===== src/rtl/spi_mem_ctrl_p.sv =====
// spi_mem_ctrl_p: SPI memory transfer engine (mode 0), one transfer per request.
// Sends a command byte (0x03 read / 0x02 write), an ADDR_BITS address field
// MSB-first, then 1, 2 or 4 data bytes. Write data goes out low byte first,
// MSB-first within each byte. Read bytes are assembled low byte first.
//
// Ports:
//   clk, rst_n      system clock, asynchronous active-low reset
//   start           level request, held by the requester until done
//   is_write        1 = write, 0 = read
//   num_bytes       transfer length (1, 2 or 4; anything else is rejected)
//   target_address  byte address; low ADDR_BITS sent, next bits pick the chip
//   write_value     write data
//   miso            serial data in
//   sclk, mosi      SPI clock (idles low) and serial data out
//   cs_n            active-low chip selects
//   busy            acceptance through done cycle inclusive
//   done, err       one-cycle completion pulse, rejection flag valid with done
//   read_data       assembled read data
//
// state  | meaning
// IDLE   | waiting for start with armed set
// CMD    | shifting the 8-bit command
// ADDR   | shifting the address field
// DATA   | shifting write data / sampling read data
// FINISH | done pulse, chip selects released
module spi_mem_ctrl_p #(
    parameter int NUM_CS    = 2,
    parameter int ADDR_BITS = 24,
    parameter int CLK_DIV   = 1
) (
    input  logic                clk,
    input  logic                rst_n,
    input  logic                start,
    input  logic                is_write,
    input  logic [2:0]          num_bytes,
    input  logic [31:0]         target_address,
    input  logic [31:0]         write_value,
    input  logic                miso,
    output logic                sclk,
    output logic                mosi,
    output logic [NUM_CS-1:0]   cs_n,
    output logic                busy,
    output logic                done,
    output logic                err,
    output logic [31:0]         read_data
);

    localparam int CS_W  = (NUM_CS > 1) ? $clog2(NUM_CS) : 1;
    localparam int DIV_W = $clog2(CLK_DIV) + 1;
    localparam int ASHIFT = 32 - ADDR_BITS;
    localparam logic [DIV_W-1:0] DIV_LOAD  = DIV_W'(CLK_DIV - 1);
    localparam logic [4:0]       ADDR_LAST = 5'(ADDR_BITS - 1);
    localparam logic [7:0]       CMD_READ  = 8'h03;
    localparam logic [7:0]       CMD_WRITE = 8'h02;

    typedef enum logic [2:0] {S_IDLE, S_CMD, S_ADDR, S_DATA, S_FINISH} state_t;

    state_t             state;
    logic               armed;
    logic               is_wr_q;
    logic [71:0]        sh;
    logic [4:0]         ph_cnt;
    logic [4:0]         data_last;
    logic [DIV_W-1:0]   div_cnt;

    logic [CS_W-1:0]    chip_idx;
    logic [NUM_CS-1:0]  cs_sel;
    logic [31:0]        wr_stream;
    logic [31:0]        addr_al;
    logic [71:0]        stream;
    logic               len_ok;
    logic [4:0]         data_last_d;
    logic [4:0]         rx_bit;
    logic [4:0]         rx_pos;
    logic               unused_addr_bits;

    assign unused_addr_bits = ^target_address;

    generate
        if (NUM_CS > 1 && ADDR_BITS < 32) begin : g_chip
            assign chip_idx = target_address[ADDR_BITS +: CS_W];
        end else begin : g_single
            assign chip_idx = '0;
        end
    endgenerate

    // Whole transfer as one MSB-first stream: command, address left-aligned,
    // then data packed directly behind the ADDR_BITS address bits.
    always_comb begin
        wr_stream   = '0;
        len_ok      = 1'b1;
        data_last_d = 5'd7;
        if (is_write)
            wr_stream = {write_value[7:0], write_value[15:8],
                         write_value[23:16], write_value[31:24]};
        addr_al = target_address << ASHIFT;
        stream  = {(is_write ? CMD_WRITE : CMD_READ), addr_al, 32'b0}
                | ({40'b0, wr_stream} << ASHIFT);
        case (num_bytes)
            3'd1:    data_last_d = 5'd7;
            3'd2:    data_last_d = 5'd15;
            3'd4:    data_last_d = 5'd31;
            default: len_ok = 1'b0;
        endcase
        cs_sel = '1;
        cs_sel[chip_idx] = 1'b0;
        // Received data bit index -> byte lane in read_data, MSB-first per byte.
        rx_bit = data_last - ph_cnt;
        rx_pos = {rx_bit[4:3], ~rx_bit[2:0]};
    end

    always_ff @(posedge clk or negedge rst_n) begin
        if (!rst_n) begin
            state     <= S_IDLE;
            armed     <= 1'b1;
            is_wr_q   <= 1'b0;
            sh        <= '0;
            ph_cnt    <= '0;
            data_last <= '0;
            div_cnt   <= '0;
            cs_n      <= '1;
            sclk      <= 1'b0;
            mosi      <= 1'b0;
            busy      <= 1'b0;
            done      <= 1'b0;
            err       <= 1'b0;
            read_data <= '0;
        end else begin
            case (state)
                S_IDLE: begin
                    done <= 1'b0;
                    err  <= 1'b0;
                    if (start && armed) begin
                        armed     <= 1'b0;
                        busy      <= 1'b1;
                        is_wr_q   <= is_write;
                        data_last <= data_last_d;
                        if (!is_write)
                            read_data <= '0;
                        if (!len_ok) begin
                            state <= S_FINISH;
                            done  <= 1'b1;
                            err   <= 1'b1;
                        end else begin
                            state   <= S_CMD;
                            cs_n    <= cs_sel;
                            sclk    <= 1'b0;
                            sh      <= stream;
                            mosi    <= stream[71];
                            ph_cnt  <= 5'd7;
                            div_cnt <= DIV_LOAD;
                        end
                    end else if (!start) begin
                        armed <= 1'b1;
                    end
                end
                S_CMD, S_ADDR, S_DATA: begin
                    if (div_cnt != '0) begin
                        div_cnt <= div_cnt - DIV_W'(1);
                    end else if (!sclk) begin
                        sclk    <= 1'b1;
                        div_cnt <= DIV_LOAD;
                    end else begin
                        // Last edge of the high half: sample, drop sclk, advance bit.
                        sclk    <= 1'b0;
                        div_cnt <= DIV_LOAD;
                        sh      <= {sh[70:0], 1'b0};
                        mosi    <= sh[70];
                        if (state == S_DATA && !is_wr_q)
                            read_data[rx_pos] <= miso;
                        if (ph_cnt != 5'd0) begin
                            ph_cnt <= ph_cnt - 5'd1;
                        end else if (state == S_CMD) begin
                            state  <= S_ADDR;
                            ph_cnt <= ADDR_LAST;
                        end else if (state == S_ADDR) begin
                            state  <= S_DATA;
                            ph_cnt <= data_last;
                        end else begin
                            state <= S_FINISH;
                            cs_n  <= '1;
                            mosi  <= 1'b0;
                            done  <= 1'b1;
                            err   <= 1'b0;
                        end
                    end
                end
                S_FINISH: begin
                    state <= S_IDLE;
                    done  <= 1'b0;
                    err   <= 1'b0;
                    busy  <= 1'b0;
                end
                default: begin
                    state <= S_IDLE;
                    cs_n  <= '1;
                    sclk  <= 1'b0;
                    mosi  <= 1'b0;
                    busy  <= 1'b0;
                    done  <= 1'b0;
                    err   <= 1'b0;
                end
            endcase
        end
    end

endmodule


===== config.mk =====
export PLATFORM = asap7
export DESIGN_NAME = spi_mem_ctrl_p
export DESIGN_NICKNAME = d
export VERILOG_FILES = /design/src/rtl/spi_mem_ctrl_p.sv
export SDC_FILE = /design/constraint.sdc
export NUM_CORES = 1
export LEC_CHECK = 0
export BUFFER_PORTS_ARGS = -buffer_cell BUFx4_ASAP7_75t_R
export CORE_UTILIZATION = 45
export CORNER = TC
export CTS_BUF_LIST = BUFx16f_ASAP7_75t_R
export DETAILED_ROUTE_END_ITERATION = 6
export GPL_TIMING_DRIVEN = 0
export PLACE_DENSITY = 0.73
export SETUP_SLACK_MARGIN = 50.0
export SLEW_MARGIN = 20
export SYNTH_ARGS = -nofsm -noshare
export SYNTH_HDL_FRONTEND = slang
export SYNTH_SLANG_ARGS = --single-unit

===== constraint.sdc =====
# times in ps, capacitances in fF
create_clock -name clk -period 763 [get_ports clk]
set_clock_uncertainty 20 [all_clocks]
set_input_delay 152.6 -clock clk [delete_from_list [all_inputs] [get_ports clk]]
set_output_delay 152.6 -clock clk [all_outputs]
set_load 0.5 [all_outputs]

# == Yosys cells after proc, flatten, opt, wreduce, memory -nomap -nowiden ==
# Index checks and enable logic that the tools add are counted.
# classes
add_sub_neg,3
order_cmp,4
n_eq_ne,18
mux,77
bitwise_logic,5
n_reduce_logical,22
# op_table
operator,count
$mux W71,4
$mux W32,6
$pmux W71 S2,1
$or A66 B40 Y66,1
$pmux W32 S2,1
$mux W5,7
$bwmux W32,1
$mux W1,31
$mux W3,7
$pmux W5 S2,2
$ne A2 B2 Y1 const B,9
$reduce_and A5 Y1,3
$mux W2,7
$reduce_and A6 Y1,2
$eq A3 B2 Y1 const B,3
$pmux W1 S2,4
$reduce_and A4 Y1,2
$reduce_and A8 Y1,1
$eq A3 B1 Y1 const B,2
$eq A3 B3 Y1 const B,2
$lt A5 B6 Y1 const B,1
$pmux W1 S3,2
$pmux W2 S3,1
$pmux W3 S2,1
21 further kinds,28
# word_totals
reg_bits,126
wordCells,143

# == Longest topological paths before layout ==
# depth
ltp_word,11
depth_mapped,9

# == Worst setup path before layout ==
# No wires, ideal clock.
# synth_path
path_kind,input -> register
from,input port num_bytes[0]
to,register sh[70]
setup_ps,27.6
arrival_ps,346.8
path_slack_ps,368.5
cell_stages,8
cell_sequence,XOR2x2 > OAI21x1 > AND2x2 > OR3x1 > BUFx3 > BUFx3 > OR3x1 > OAI21x1
# synth_between
elab_chain_cells,5
# synth_lines
item,line,text
from (decl),35,"input logic [2:0] num_bytes,"
"$eq A3 B3 Y1, or another cell as far along",99,case (num_bytes)
$reduce_or A3 Y1 (no source line) (*),-,
$mux W1 (*),99,
$ne A2 B2 Y1 (no source line) (*),-,
$reduce_and A5 Y1 (no source line) (*),-,
to (signal assigned),148,sh <= stream;
to (signal assigned),167,"sh <= {sh[70:0], 1'b0};"
to (decl),61,logic [71:0] sh;
# Every way passes the cells marked *; elsewhere a longest branch is shown, timed or not.
# A chain may end at the register's enable or synchronous reset.

# == Worst setup path in the final report ==
# layout_path
from,input port num_bytes[2]
to,register sh[70]
# The elaborated chain is that of the path after synthesis.

==> flow_summary.yaml <==
drt:
  drc: 0
  vias: 6729
  first_iter_violations: 173
  routed_wl_um: 1814
  firstDrtPassIters: 6
  ant_nets: 0
  routed_via_density: 6.845
  wl_per_cell_um: 1.845
timing:
  slew_headroom_pct: 73.62
  rsz0062_at_grt: "false"
  drv_slew: 0
  whs_ps: 35.70
  min_period_ps: 384.4
  fin_crit_sh_pct: 50.38
  tightest_slew_ps: 84.41
  tns_ps: 0
  worst_slack_ps: 378.6
  hold_violations: 0
  setup_viol: 0
  max_freq_ghz: 2.601
yosys:
  synthFlopType: "DFFASRHQNx1"
  synth.most_common_cell: "DFFASRHQNx1"
  ys_ff_latch: 115
  yosysTopAreaCell: "DFFASRHQNx1"
  yosys.cell_types.count: 32
  syn_area_per_cell_sq_um: 0.1450
  syn_area_sq_um: 91.08
  ys_seq_area_share_pct: 47.86
  synth_area_leaders: "DFFASRHQNx1, AOI21x1, OA211x2"
  synthArstFlopShare_pct: 100.0
  synth-warning-count: 1
  synth_top_area_share_pct: 47.86
  synthTopCellsByCount: "DFFASRHQNx1, INVx1, NAND2x1"
  synth_cells: 628
grt:
  m4_usage_pct: 3.392
  use_m3_pct: 17.01
  gr-max-usage-layer: "M2"
  grt_max_degree: 45
  grt_use_m2_pct: 19.60
  grt_first_pass_wirelength_um: 2963
  grt_overflow: 0
  first_global_vias: 6211
  groute.usage.overall_pct: 8.617
clock_network:
  htreeDepth: 4
  clk_pin_slew_ps: 10
  ctsHoldBuffers: 0
  cts_setup_buffers: 0
  clockRootBuffer: "BUFx16f"
  cts_tree: "done"
  cts_max_path_buffers: 2
  cts-buffers-inserted: 17
  clock-sinks: 115
  clock_latency_ps: 58
  ctsResizeCount: 0
layout:
  drive_gt1_share_pct: 31.63
  area_growth_pct: 28.86
  diodes: 0
  design_area_sq_um: 117.4
  fin_nets: 939
  stdcell_count: 983
power:
  p_seq_share_pct: 30.4
  ir_worst_vdd_mv: 1.778
  comb_power_share_pct: 5.6
  power_density_nw_per_um2: 3334
  clkPwrFrac_pct: 64.1
  p_int_w: 0.0002881
  power.switching_w: 0.0001032
  p_leak_nw: 109.5
  netSwitchingFraction_pct: 26.37
placed_design:
  post-place-ws_ps: 320.8
  gp_congestion: 0.5562
  dp_hpwl_um: 1353
  io_buffers: 103
  dp.cells: 952
  placed_area_sq_um: 110.8
floorplan:
  rows: 52
  dieWidth_um: 16.23
  die_y_um: 16.23
  start_util_pct: 45.85
  io_pins: 111
  coreArea_sq_um: 198.6
  die_area_sq_um: 263.3
worst_setup_path:
  start_kind: "input pin"
  r2r_start: "state[1]"
  r2r_end: "sh[30]"
  r2r_slack_ps: 409
  critPathCaptureType: "flop"
  required_ps: 774
  worstPathArrival_ps: 396
  startpoint: "num_bytes[2]"
  setup.worst_path.end: "sh[70]"
  criticalPathCategory: "in2reg"
  worstRegToRegCells: 7
  cp_max_fo: 10
min_path:
  min_path_type: "reg2reg"
  hold_start: "sh[66]"
status:
  outcome: "finished clean"
job:
  drv_cap: 0
==> cells by family after synthesis <==
logic type / after synthesis / share of synthesized area [%]
AOI/OAI and AO/OA: 207 / 25.92
xor gates and xnor gates: 7 / 1.249
buffers and inverters: 140 / 9.236
DFF: 115 / 47.86
other: 1 / 0.04802
and+or+nand+nor: 158 / 15.69
==> area by class of cell <==
| class | instances | area [sq um] |
|---|---|---|
| repair buffers | 106 | 11.71 |
| clock inverters | 14 | 1.108 |
| clock buffers | 17 | 5.453 |
| well taps | 104 | 3.033 |
| inverters | 87 | 3.820 |
| tie cells | 115 | 5.030 |
| flip-flops and latches | 115 | 43.59 |
| fillers | 1061 | 81.27 |
| multi-input cells | 372 | 39.03 |
| plain buffers | 53 | 4.593 |
==> layout by cell type (no fill, tap or decap), types with 10 or more instances in the layout <==
master and count:
AOI21x1 61, AO32x1 38, OA211x2 56, INVx1 86, NAND2x1 69, AND3x1 45
BUFx3 12, OR3x1 10, DFFASRHQNx1 115, AND2x2 11, OAI21x1 16, TIEHIx1 115
BUFx16f 18, BUFx2 33, AO21x1 22, BUFx4 103, AND4x1 10
==> worst min-delay path by stage <==
stage | endpoint | slack [ps] | depth (start not counted)
6_report | sh[66] | 36 | 1
5_1_grt | sh[69] | 38 | 1
4_1_cts | sh[66] | 36 | 1
3_5_place_dp | sh[68] | 36 | 1
3_3_place_gp | sh[66] | 35 | 1
2_1_floorplan | sh[66] | 34 | 1
==> state kept, by name, indices dropped and copies added (netlist names), 2 cells and up <==
register,count
read_data,32
ph_cnt,5
data_last,3
sh,63
cs_n,2
state,3
==> critical path: stages <==
cell	delay, ps
BUFx4	26
XOR2x2	36
OAI21x1	17
AND2x2	26
OR3x1	29
BUFx3	27
BUFx3	33
OR3x1	37
OAI21x1	10
==> power groups by stage <==
stage                     Combinational [W]  Clock (W)  Sequential, W
after floorplan                  0.00000603          0       0.000121
after global placement            0.0000196          0       0.000121
after detailed placement          0.0000217          0       0.000121
after CTS                         0.0000217   0.000253       0.000119
after global routing              0.0000231   0.000260       0.000119
final                             0.0000217   0.000251       0.000119
==> routing by layer <==
layer,wire length [um],share of wire (%),vias up
M1,-,-,2553
M2,675,37,3736
M3,904,50,373
M4,181,10,67
M5,52,2.9,0
M6,0,0,0
M7,0,0,-
==> stage by stage <==
stage	power, W	utilization [%]
floorplan	0.0001271	-
global placement	0.0001408	55.18
detailed placement	0.0001427	55.78
CTS	0.0003934	59.09
global route	0.0004013	59.09
finish	0.0003914	59.09
(Power assumes the default switching activity.)
